**src/rtl/cpu_pkg.sv**
```systemverilog
// Shared definitions for the 8-bit bus CPU control path: opcodes, T-state
// numbers, control-word bit positions and sequencer states.
`timescale 1ns/1ps
package cpu_pkg;

  // Opcodes as they appear in instruction register bits 7:4.
  localparam logic [3:0] OP_NOP = 4'h0;
  localparam logic [3:0] OP_LDA = 4'h1;
  localparam logic [3:0] OP_ADD = 4'h2;
  localparam logic [3:0] OP_SUB = 4'h3;
  localparam logic [3:0] OP_STA = 4'h4;
  localparam logic [3:0] OP_LDI = 4'h5;
  localparam logic [3:0] OP_JMP = 4'h6;
  localparam logic [3:0] OP_OUT = 4'hE;
  localparam logic [3:0] OP_HLT = 4'hF;

  // T-states.
  localparam logic [2:0] T0 = 3'd0;
  localparam logic [2:0] T1 = 3'd1;
  localparam logic [2:0] T2 = 3'd2;
  localparam logic [2:0] T3 = 3'd3;
  localparam logic [2:0] T4 = 3'd4;
  localparam logic [2:0] T5 = 3'd5;

  // Control-word bit positions. A set bit in an "active" word means the
  // signal is asserted, whatever its electrical polarity.
  localparam int CW_PC_INC       = 0;
  localparam int CW_PC_OUT       = 1;
  localparam int CW_N_PC_LOAD    = 2;
  localparam int CW_N_MAR_LOAD   = 3;
  localparam int CW_N_RAM_ENABLE = 4;
  localparam int CW_N_RAM_WRITE  = 5;
  localparam int CW_N_IR_LOAD    = 6;
  localparam int CW_N_IR_ENABLE  = 7;
  localparam int CW_N_A_LOAD     = 8;
  localparam int CW_A_OUT        = 9;
  localparam int CW_N_B_LOAD     = 10;
  localparam int CW_ALU_OUT      = 11;
  localparam int CW_ALU_SUB      = 12;
  localparam int CW_N_OUT_LOAD   = 13;
  localparam int CW_WIDTH        = 14;

  typedef logic [CW_WIDTH-1:0] cw_t;

  // One-hot word with only bit idx set.
  function automatic cw_t cw_bit(input int idx);
    cw_t one;
    one = {{(CW_WIDTH-1){1'b0}}, 1'b1};
    return one << idx;
  endfunction

  // Bits whose pin is active-low; XOR with this turns "asserted" into pin levels.
  localparam cw_t CW_ACTIVE_LOW = cw_bit(CW_N_PC_LOAD)   | cw_bit(CW_N_MAR_LOAD)
                                | cw_bit(CW_N_RAM_ENABLE) | cw_bit(CW_N_RAM_WRITE)
                                | cw_bit(CW_N_IR_LOAD)    | cw_bit(CW_N_IR_ENABLE)
                                | cw_bit(CW_N_A_LOAD)     | cw_bit(CW_N_B_LOAD)
                                | cw_bit(CW_N_OUT_LOAD);

  // Sequencer run state: ARM holds T0 for the first edge after clear.
  typedef enum logic [1:0] {
    SEQ_ARM  = 2'd0,
    SEQ_RUN  = 2'd1,
    SEQ_HALT = 2'd2
  } seq_state_e;

  // Last T-state that does useful work for an opcode.
  function automatic logic [2:0] last_stage(input logic [3:0] op);
    case (op)
      OP_LDA, OP_STA: return T4;
      OP_ADD, OP_SUB: return T5;
      default:        return T3;
    endcase
  endfunction

endpackage

```
**src/rtl/step_counter.sv**
```systemverilog
// 3-bit T-state counter: async clear, synchronous wrap to 0, freeze hold.
`timescale 1ns/1ps
module step_counter (
  input  logic       clk,
  input  logic       clear,
  input  logic       wrap_i,
  input  logic       freeze_i,
  output logic [2:0] count_o
);

  logic [2:0] count_q;
  logic [2:0] count_d;

  // Next count: freeze beats wrap, wrap beats increment.
  always_comb begin
    // NOTE: default assignment first keeps this block free of inferred latches.
    count_d = count_q;
    if (freeze_i) begin
      count_d = count_q;
    end else if (wrap_i) begin
      count_d = 3'd0;
    end else begin
      count_d = count_q + 3'd1;
    end
  end

  // Count register, cleared asynchronously.
  always_ff @(posedge clk or posedge clear) begin
    // NOTE: non-blocking (<=) so every flop samples pre-edge values together.
    if (clear) begin
      count_q <= 3'd0;
    end else begin
      count_q <= count_d;
    end
  end

  assign count_o = count_q;

endmodule

```
**src/rtl/control_sequencer.sv**
```systemverilog
// Microcoded control unit: steps T-states and decodes (stage, opcode, run
// state) into every datapath control line.
`timescale 1ns/1ps
module control_sequencer
  import cpu_pkg::*;
#(
  parameter logic EARLY_END = 1'b1
) (
  input  logic       clk,
  input  logic       clear,
  input  logic [3:0] opcode,
  output logic       pc_inc,
  output logic       pc_out,
  output logic       n_pc_load,
  output logic       n_mar_load,
  output logic       n_ram_enable,
  output logic       n_ram_write,
  output logic       n_ir_load,
  output logic       n_ir_enable,
  output logic       n_a_load,
  output logic       a_out,
  output logic       n_b_load,
  output logic       alu_out,
  output logic       alu_sub,
  output logic       n_out_load,
  output logic       halted,
  output logic [2:0] stage
);

  seq_state_e state_q;
  seq_state_e state_d;
  logic [2:0] stage_w;
  logic       hlt_now;
  logic       wrap;
  logic       freeze;
  cw_t        active;
  cw_t        cw;

  // HLT completes at its T3 edge.
  assign hlt_now = (state_q == SEQ_RUN) && (stage_w == T3) && (opcode == OP_HLT);

  // Run-state register; clear aborts any instruction and re-arms.
  always_ff @(posedge clk or posedge clear) begin
    if (clear) begin
      state_q <= SEQ_ARM;
    end else begin
      state_q <= state_d;
    end
  end

  // Run-state transitions: arm for one edge, run, then halt until clear.
  always_comb begin
    state_d = state_q;
    case (state_q)
      SEQ_ARM:  state_d = SEQ_RUN;
      SEQ_RUN:  if (hlt_now) state_d = SEQ_HALT;
      SEQ_HALT: state_d = SEQ_HALT;
      default:  state_d = SEQ_ARM;
    endcase
  end

  // Stage holds while arming or halted; wraps after the last useful stage
  // (or always at T5). Stages below T3 never match last_stage().
  assign freeze = (state_q != SEQ_RUN) || hlt_now;
  assign wrap   = (stage_w >= T5) || (EARLY_END && (stage_w >= last_stage(opcode)));

  step_counter u_step (
    .clk      (clk),
    .clear    (clear),
    .wrap_i   (wrap),
    .freeze_i (freeze),
    .count_o  (stage_w)
  );

  // Microcode: which signals are asserted for this stage and opcode.
  always_comb begin
    active = '0;
    if (state_q == SEQ_RUN) begin
      case (stage_w)
        T0: active = cw_bit(CW_PC_OUT) | cw_bit(CW_N_MAR_LOAD);
        T1: active = cw_bit(CW_PC_INC);
        T2: active = cw_bit(CW_N_RAM_ENABLE) | cw_bit(CW_N_IR_LOAD);
        T3: begin
          case (opcode)
            OP_LDA, OP_ADD, OP_SUB, OP_STA:
                    active = cw_bit(CW_N_IR_ENABLE) | cw_bit(CW_N_MAR_LOAD);
            OP_LDI: active = cw_bit(CW_N_IR_ENABLE) | cw_bit(CW_N_A_LOAD);
            OP_JMP: active = cw_bit(CW_N_IR_ENABLE) | cw_bit(CW_N_PC_LOAD);
            OP_OUT: active = cw_bit(CW_A_OUT) | cw_bit(CW_N_OUT_LOAD);
            default: active = '0;
          endcase
        end
        T4: begin
          case (opcode)
            OP_LDA:         active = cw_bit(CW_N_RAM_ENABLE) | cw_bit(CW_N_A_LOAD);
            OP_ADD, OP_SUB: active = cw_bit(CW_N_RAM_ENABLE) | cw_bit(CW_N_B_LOAD);
            OP_STA:         active = cw_bit(CW_A_OUT) | cw_bit(CW_N_RAM_WRITE);
            default:        active = '0;
          endcase
        end
        T5: begin
          case (opcode)
            OP_ADD:  active = cw_bit(CW_ALU_OUT) | cw_bit(CW_N_A_LOAD);
            OP_SUB:  active = cw_bit(CW_ALU_OUT) | cw_bit(CW_N_A_LOAD) | cw_bit(CW_ALU_SUB);
            default: active = '0;
          endcase
        end
        default: active = '0;
      endcase
    end
  end

  // Convert asserted bits to pin levels.
  assign cw = active ^ CW_ACTIVE_LOW;

  assign pc_inc       = cw[CW_PC_INC];
  assign pc_out       = cw[CW_PC_OUT];
  assign n_pc_load    = cw[CW_N_PC_LOAD];
  assign n_mar_load   = cw[CW_N_MAR_LOAD];
  assign n_ram_enable = cw[CW_N_RAM_ENABLE];
  assign n_ram_write  = cw[CW_N_RAM_WRITE];
  assign n_ir_load    = cw[CW_N_IR_LOAD];
  assign n_ir_enable  = cw[CW_N_IR_ENABLE];
  assign n_a_load     = cw[CW_N_A_LOAD];
  assign a_out        = cw[CW_A_OUT];
  assign n_b_load     = cw[CW_N_B_LOAD];
  assign alu_out      = cw[CW_ALU_OUT];
  assign alu_sub      = cw[CW_ALU_SUB];
  assign n_out_load   = cw[CW_N_OUT_LOAD];
  assign halted       = (state_q == SEQ_HALT);
  assign stage        = stage_w;

endmodule

```
**config.mk**
```make
export PLATFORM = ihp-sg13g2
export DESIGN_NAME = control_sequencer
export DESIGN_NICKNAME = d
export VERILOG_FILES = /design/src/rtl/cpu_pkg.sv /design/src/rtl/step_counter.sv /design/src/rtl/control_sequencer.sv
export SDC_FILE = /design/constraint.sdc
export NUM_CORES = 1
export LEC_CHECK = 0
export BUFFER_PORTS_ARGS = -buffer_cell sg13g2_buf_1
export CAP_MARGIN = 20
export CORE_AREA = 18 18 81 84
export DETAILED_ROUTE_END_ITERATION = 6
export DIE_AREA = 0 0 99 102
export GPL_ROUTABILITY_DRIVEN = 0
export HOLD_SLACK_MARGIN = 0.03
export SKIP_LAST_GASP = 1
export SYNTH_ARGS = -nofsm -noshare
export SYNTH_HDL_FRONTEND = slang
export SYNTH_SLANG_ARGS = --single-unit
```
**constraint.sdc**
```tcl
create_clock -name clk -period 1.25 [get_ports clk]
set_input_delay 0.1875 -clock clk [delete_from_list [all_inputs] [get_ports clk]]
set_output_delay 0.1875 -clock clk [all_outputs]
set_load 0.005 [all_outputs]
```
==> impl_metrics.json, run 1 <==
{
  "fp.dieW_um": 99,
  "drc": 0,
  "yosys.area.top_type_share_pct": 27.73,
  "synth_area_leader_cell": "dfrbpq_1",
  "cts.sinks": 5,
  "clockPowerShare_pct": 11.8,
  "cpMaxStageDelayCell": "dfrbpq_2",
  "drt_iter0_markers": 69,
  "fin_crit_sh_pct": 94.71,
  "highest_layer": "Metal4",
  "drtAntennaViolNets": 0,
  "startpoint_type": "register",
  "syn2layout_area_growth_pct": 27.93,
  "setup_viol": 0,
  "cts_max_level": 1,
  "p_int_w": 0.0004966,
  "cts_buffers": 3,
  "hold_violations": 0,
  "drv_cap": 0,
  "fillCellCount": 289,
  "grt_remaining_overflow": 0,
  "cts-root-buf": "buf_2",
  "dp_hpwl_um": 1941,
  "path_cells": "nand2b_2, nor4_2, and3_2, and2_1, buf_1",
  "wirelength_um": 2363,
  "dr_wl_metal4_um": 52,
  "synth_area_leaders": "dfrbpq_1 28%, nand2_1 11%, nor2_1 7.4%",
  "clk_latency_ns": 0.15,
  "wl_metal3_um": 1071,
  "initial_utilization_pct": 22.04,
  "stdcell_count": 107,
  "combPwrFrac_pct": 46.9,
  "antenna_found_initial": 0,
  "vias": 622,
  "grt_max_degree": 9,
  "placed_cells": 99,
  "critPathMaxStageDelay_ns": 0.22,
  "drv_slew": 0,
  "synth.distinct_cells": 24,
  "worstSetupPathType": "reg2out",
  "ir_worst_vdd_uv": 2397,
  "core_area_sq_mm": 0.004010,
  "nets": 114,
  "syn-mean-instance-area_sq_um": 12.10,
  "row_count": 17,
  "worstPathArrival_ns": 1.00,
  "wl_metal2_um": 1239,
  "seqPwrFrac_pct": 41.4,
  "fin_crit_ns": 1.184,
  "final_common_cell": "buf_1",
  "drv_fanout": 0,
  "utilization_pct": 28.19,
  "viasPerCell": 5.813,
  "ys_seq_area_share_pct": 27.73,
  "grt_usage_pct": 3.473,
  "portBuffers": 23,
  "powerDensity_mw_per_mm2": 701.5,
  "p_sw_w": 0.0002961,
  "synth_fp_nets": 79,
  "hold_class": "reg2reg",
  "yosysWarnings": 1,
  "taps": 0,
  "drive_gt1_share_pct": 12.15,
  "grt_pass1_vias": 629,
  "clk_pin_slew_ns": 0.04,
  "ios": 24,
  "n_antenna_cell": 0,
  "worstPathRequired_ns": 1.06,
  "grt_pass1_wl_um": 3873,
  "drt-wirelength-per-cell_um": 22.08,
  "max_freq_mhz": 844.7,
  "tightest_slew_ns": 0.2467,
  "cp-end-kind": "output pin",
  "cts_tree": "done",
  "die_h_um": 102,
  "rsz0062_at_grt": "yes",
  "slew_headroom_pct": 90.16,
  "drtPass1Iterations": 4,
  "synthCells": 73,
  "status": "finished clean",
  "die_area_sq_mm": 0.01010,
  "clockBufferDepth": 2,
  "switching_share_pct": 37.35,
  "finalClockSkew_ns": 0.004553,
  "synth_area_sq_um": 883.6,
  "cp_max_fo": 6,
  "layout.cells.most_common_list": "32 x buf_1, 13 x nand2_1, 9 x nor2_1, 7 x inv_1",
  "power.leakage_nw": 182.0,
  "synth_seq_cells": 5
}
## critical path, delay by kind of cell, from the launching register on
family	cells	cell delay (ns)
simple gates	4	0.54
buf+inv	1	0.07
flops	1	0.22
## routing by layer
| layer | up-vias | global-route usage, % |
|---|---|---|
| Metal1 | 320 | - |
| Metal2 | 288 | 8.134 |
| Metal3 | 14 | 5.834 |
| Metal4 | 0 | 0.1410 |
| Metal5 | - | 0 |
## cells by family after synthesis
| group | Yosys count | share of synthesized area, % |
|---|---|---|
| buffers and inverters | 8 | 7.393 |
| flip-flops | 5 | 27.73 |
| AND/OR/NAND/NOR | 50 | 52.58 |
| XOR/XNOR | 1 | 1.643 |
| AO/OA/AOI/OAI | 9 | 10.66 |
## sequential cells by signal, indices dropped and copies added (netlist names)
name and flops:
state_q 2, u_step.count_o 3
## power groups by stage
stage | logic (W) | clock network [W] | registers (W)
after floorplan | 0.000234 | 0 | 0.000305
after CTS | 0.000362 | 0.0000949 | 0.000318
after detailed placement | 0.000362 | 0 | 0.000321
final | 0.000372 | 0.0000933 | 0.000328
after global placement | 0.000356 | 0 | 0.000318
after global routing | 0.000425 | 0.000113 | 0.000336
## layout make-up
type,count,area [sq um],share of cell area [%]
clock inverter,1,5.443,0.4815
clock buffer,3,27.22,2.408
sequential,5,252.2,22.31
timing repair buffer,32,232.2,20.55
multi-input combinational,60,580.6,51.36
inverter,6,32.66,2.889
## per-stage QoR
stage	setup TNS (ns)	cell area, sq um	hold WS [ns]	setup slack (ns)	total power, W
final	0	1130	0.2800	0.06610	0.0007930
after global placement	0	1054	0.3054	0.1521	0.0006742
after global routing	-0.01367	1130	0.3007	-0.009647	0.0008735
after detailed placement	0	1054	0.3069	0.1423	0.0006838
after CTS	0	1087	0.3184	0.02290	0.0007756
after floorplan	0	883.6	0.2615	0.3168	0.0005394
## cells in the mapped netlist (all sizes together)
cell type,instances
a221oi,1
nand2,13
a22oi,4
nor3,4
dfrbpq,5
and4,1
nor4,4
or2,2
nand2b,3
and3,2
xnor2,1
and2,4
nor2b,4
buf,2
a21oi,2
inv,6
nand3,3
nor2,9
nand4,1
o21ai,2
## worst paths after layout
path | end | start | slack, ns | cells after the start
min in group asynchronous | u_step.count_o[1] | clear | 0.33 | 2
min | state_q[0] | state_q[1] | 0.28 | 1
max | alu_sub | u_step.count_o[1] | 0.07 | 5
max in group asynchronous | state_q[1] | clear | 0.90 | 2
max reg2reg | u_step.count_o[0] | u_step.count_o[1] | 0.39 | 3
min reg2reg | state_q[0] | state_q[1] | 0.28 | 1
## repair_timing
item / CTS / global route
endpoints found under the setup margin: 0 / 5
setup buffers: 0 / 4
hold buffers: 0 / 0
resized for setup: 0 / 5
Power figures use the tool's default switching activity.
==> inputs of run 2 (changes only) <==
--- a/config.mk
+++ b/config.mk
@@ -8,6 +8,7 @@
 export BUFFER_PORTS_ARGS = -buffer_cell sg13g2_buf_1
 export CAP_MARGIN = 20
 export CORE_AREA = 18 18 81 84
+export CTS_BUF_LIST = sg13g2_buf_16
 export DETAILED_ROUTE_END_ITERATION = 6
 export DIE_AREA = 0 0 99 102
 export GPL_ROUTABILITY_DRIVEN = 0
==> impl_metrics.json, run 2 (synthesis results as in run 1) <==
{
  "status": "finished clean",
  "hold_class": "reg2reg",
  "grt_max_degree": 9,
  "wirelength_um": 2307,
  "antenna_found_initial": 0,
  "fin_ws_ns": 0.07987,
  "worstPathRequired_ns": 1.06,
  "seqPwrFrac_pct": 29.3,
  "worstSetupPathType": "reg2out",
  "cts_max_level": 1,
  "row_count": 17,
  "r2r-start": "u_step.count_o[1]",
  "cts-root-buf": "buf_16",
  "hold_start": "state_q[1]",
  "drv_fanout": 0,
  "n_antenna_cell": 0,
  "use_metal2_pct": 8.322,
  "tightest_slew_ns": 0.2388,
  "setup_viol": 0,
  "switching_share_pct": 28.96,
  "grt_pass1_vias": 624,
  "metal3_usage_pct": 5.686,
  "cts.sinks": 5,
  "rsz0062_at_grt": "no",
  "vias": 592,
  "cp_max_fo": 5,
  "layout.cells.most_common_list": "30 x buf_1, 13 x nand2_1, 9 x nor2_1, 7 x inv_1",
  "setup_tns_ns": 0,
  "grt_pass1_wl_um": 3873,
  "largest_reg_flops": 3,
  "drv_slew": 0,
  "powerDensity_mw_per_mm2": 917.3,
  "clockBufferDepth": 2,
  "nets": 112,
  "p_total_w": 0.001112,
  "grt_remaining_overflow": 0,
  "core_area_sq_mm": 0.004010,
  "ios": 24,
  "fp.dieW_um": 99,
  "startpoint_type": "register",
  "final_common_cell": "buf_1",
  "critPathMaxStageDelay_ns": 0.21,
  "cts_tree": "done",
  "clockPowerShare_pct": 37.9,
  "hold_slack_ns": 0.3206,
  "fin_crit_sh_pct": 93.61,
  "drt_iter0_markers": 47,
  "grt_usage_pct": 3.442,
  "syn2layout_area_growth_pct": 37.17,
  "cts_buffers": 3,
  "die_h_um": 102,
  "viasPerCell": 5.638,
  "drv_cap": 0,
  "clk_latency_ns": 0.12,
  "slew_headroom_pct": 90.48,
  "drc": 0,
  "worstPathArrival_ns": 0.98,
  "drt-wirelength-per-cell_um": 21.97,
  "ir_worst_vdd_uv": 2590,
  "portBuffers": 23,
  "busiest_layer": "Metal2",
  "drtAntennaViolNets": 0,
  "cp-end-kind": "output pin",
  "dp_hpwl_um": 1941,
  "dpl_worst_slack_ns": 0.1423,
  "hold_violations": 0,
  "p_int_w": 0.0007897,
  "p_sw_w": 0.0003219,
  "drive_gt1_share_pct": 8.571,
  "die_area_sq_mm": 0.01010,
  "combPwrFrac_pct": 32.8,
  "drtPass1Iterations": 4,
  "fin_crit_ns": 1.170,
  "path_cells": "or2_1, nor4_2, and3_2, and2_1, buf_1",
  "power.leakage_nw": 179.5,
  "max_freq_mhz": 854.6,
  "clk_pin_slew_ns": 0.02,
  "finalClockSkew_ns": 0.00005531,
  "metal4_usage_pct": 0,
  "cpMaxStageDelayCell": "dfrbpq_1",
  "taps": 0,
  "initial_utilization_pct": 22.04,
  "setup.worst_path.start": "state_q[1]"
}
## run 2: cell types whose count changed in the layout (fill, tap and decap cells not counted)
cell      before  now
dfrbpq_2       4    1
nor3_2         1    0
buf_2          3    0
buf_1         32   30
buf_16         0    3
nor3_1         3    4
dfrbpq_1       1    4
## run 2: final cells by class
| type | instances | area (sq um) |
|---|---|---|
| Clock buffer | 3 | 136.1 |
| Clock inverter | 1 | 5.443 |
| Fill cell | 284 | 2798 |
| Inverter | 6 | 32.66 |
| Multi-Input combinational cell | 60 | 573.4 |
| Sequential cell | 5 | 246.8 |
| Timing Repair Buffer | 30 | 217.7 |
## run 2: power by group through the flow
| stage | combinational, W | sequential, W | clock [W] |
|---|---|---|---|
| 4_1_cts | 0.000363 | 0.000322 | 0.000425 |
| 6_report | 0.000365 | 0.000326 | 0.000421 |
| 2_1_floorplan | 0.000234 | 0.000305 | 0 |
| 3_3_place_gp | 0.000356 | 0.000318 | 0 |
| 5_1_grt | 0.000416 | 0.000336 | 0.000442 |
| 3_5_place_dp | 0.000362 | 0.000321 | 0 |
## run 2: metrics by stage
stage               cell area [sq um]  instances  util, %
floorplan                       883.6         73        -
global placement                 1054         99    26.29
detailed placement               1054         99    26.29
CTS                              1196        103    29.82
global route                     1212        105    30.23
finish                           1212        105    30.23
## run 2: what timing repair did
item                                   in CTS  in global routing
hold buffers                                0                  0
setup endpoints to repair                   0                  1
endpoints found under the hold margin       0                  0
setup buffers                               0                  2
resized for setup                           0                  1
## run 2: worst paths after layout
kind | end | slack, ns | cells after the start
min in group asynchronous | u_step.count_o[1] | 0.36 | 2
max | alu_sub | 0.08 | 5
max reg2reg | u_step.count_o[0] | 0.39 | 3
min reg2reg | state_q[0] | 0.32 | 1
min | state_q[0] | 0.32 | 1
max in group asynchronous | u_step.count_o[2] | 0.87 | 2
## run 2: metal layers
layer,up-vias,routed length [um]
Metal1,318,-
Metal2,268,1216
Metal3,6,1070
Metal4,0,20
Metal5,-,0
## run 2: critical path, delay by kind of cell, from the launching register on
| family | cells | cell delay (ns) |
|---|---|---|
| buffers and inverters | 1 | 0.07 |
| AND/OR/NAND/NOR | 4 | 0.57 |
| flip-flops | 1 | 0.21 |
==> inputs of run 3 (changes only) <==
--- a/config.mk
+++ b/config.mk
@@ -13,6 +13,7 @@
 export DIE_AREA = 0 0 99 102
 export GPL_ROUTABILITY_DRIVEN = 0
 export HOLD_SLACK_MARGIN = 0.03
+export PLACE_DENSITY = 0.47
 export SKIP_LAST_GASP = 1
 export SYNTH_ARGS = -nofsm -noshare
 export SYNTH_HDL_FRONTEND = slang
==> impl_metrics.json, run 3 (synthesis results as in run 1) <==
{
  "wl_metal2_um": 1118,
  "cts-root-buf": "buf_16",
  "drc": 0,
  "tightest_slew_ns": 0.2182,
  "layout.cells.most_common_list": "28 x buf_1, 13 x nand2_1, 9 x nor2_1, 7 x inv_1",
  "drv_slew": 0,
  "post_dp_cell_area_sq_mm": 0.001047,
  "busiest_layer": "Metal2",
  "worstPathRequired_ns": 1.06,
  "seq_area_sq_um": 246.8,
  "grt_max_degree": 9,
  "largest_reg_flops": 3,
  "multi_input_area_sq_um": 580.6,
  "taps": 0,
  "placed_cells": 98,
  "drt-wirelength-per-cell_um": 22.19,
  "slew_headroom_pct": 91.30,
  "nets": 110,
  "rsz0062_at_grt": "yes",
  "grt_remaining_overflow": 0,
  "cp_max_fo": 6,
  "ios": 24,
  "fin_crit_sh_pct": 93.97,
  "portBuffers": 23,
  "clockBufferDepth": 2,
  "setup_viol": 0,
  "drv_cap": 0,
  "antenna_found_initial": 0,
  "finalClockSkew_ns": 0.0001656,
  "initial_utilization_pct": 22.04,
  "hold_violations": 0,
  "drtPass1Iterations": 3,
  "wl_metal3_um": 1163,
  "syn2layout_area_growth_pct": 36.34,
  "stdcell_count": 103,
  "dr_wl_metal4_um": 5,
  "drt_iter0_markers": 59,
  "metal4_usage_pct": 0,
  "status": "finished clean",
  "cts_tree": "done",
  "cts_max_level": 1,
  "clk_latency_ns": 0.12,
  "n_antenna_cell": 0,
  "worstPathArrival_ns": 0.99,
  "final_common_cell": "buf_1",
  "drive_gt1_share_pct": 9.709,
  "fp.dieW_um": 99,
  "hold_class": "reg2reg",
  "max_freq_mhz": 851.3,
  "grt_usage_pct": 3.348,
  "cts.sinks": 5,
  "core_area_sq_mm": 0.004010,
  "fillCellCount": 287,
  "powerDensity_mw_per_mm2": 922.2,
  "viasPerCell": 5.631,
  "metal3_usage_pct": 6.317,
  "grt_pass1_vias": 640,
  "vias": 580,
  "use_metal2_pct": 7.099,
  "power.leakage_nw": 178.6,
  "grt_pass1_wl_um": 3816,
  "cts_hold_buf": 0,
  "cts_buffers": 3,
  "row_count": 17,
  "p_total_w": 0.001111,
  "die_area_sq_mm": 0.01010,
  "startpoint_type": "register",
  "final_area_sq_mm": 0.001205,
  "setup_tns_ns": 0,
  "fin_crit_ns": 1.175,
  "wirelength_um": 2286,
  "dp_hpwl_um": 1890,
  "cp-end-kind": "output pin",
  "clk_pin_slew_ns": 0.02,
  "die_h_um": 102,
  "ir_worst_vdd_uv": 6416,
  "drv_fanout": 0,
  "worstSetupPathType": "reg2out",
  "drtAntennaViolNets": 0
}
run 3: cell count changes in the layout (fill, tap and decap cells not counted):
cell and change:
buf_1 -2, nor3_1 -1, nor3_2 +1
run 3: critical path, cell delays in order, from the launching register on:
cell      delay, ns
dfrbpq_1       0.22
nand2b_2       0.16
nor4_2         0.15
and3_2         0.18
and2_1         0.09
buf_1          0.07
run 3: worst paths after layout:
path | start | end | slack [ns] | cells after the start
min | state_q[1] | state_q[0] | 0.31 | 1
min in group asynchronous | clear | u_step.count_o[0] | 0.36 | 2
max | u_step.count_o[1] | alu_sub | 0.08 | 5
max in group asynchronous | clear | u_step.count_o[2] | 0.86 | 2
max reg2reg | u_step.count_o[1] | u_step.count_o[0] | 0.40 | 3
min reg2reg | state_q[1] | state_q[0] | 0.31 | 1
run 3: stage by stage:
step                      utilization [%]  setup slack, ns  hold WS [ns]
final                               30.05          0.07539        0.3122
after global routing                30.05        -0.002911        0.3283
after CTS                           29.64          0.07907        0.3088
after detailed placement            26.11           0.1187        0.2963
after global placement              26.11           0.1157        0.3135
after floorplan                         -           0.3168        0.2615
run 3: cell type report:
type / instances / share of cell area (%)
clock buffers: 3 / 11.30
repair buffers: 28 / 16.87
flip-flops and latches: 5 / 20.48
clock inverters: 1 / 0.4518
inverters: 6 / 2.711
multi-input cells: 60 / 48.19
run 3: timing repair:
item | in CTS | in global routing
setup buffers | 0 | 1
setup endpoints to repair | 0 | 5
resized for setup | 0 | 2
run 3: where the power goes:
part           internal (W)  switching (W)
clock network      0.000350      0.0000749
registers          0.000276      0.0000472
logic              0.000161       0.000202
total              0.000787       0.000324
run 3: layer usage:
metal | part of all wire [%] | vias to the layer above
Metal1 | - | 315
Metal2 | 49 | 263
Metal3 | 51 | 2
Metal4 | 0.22 | 0
Metal5 | 0 | -
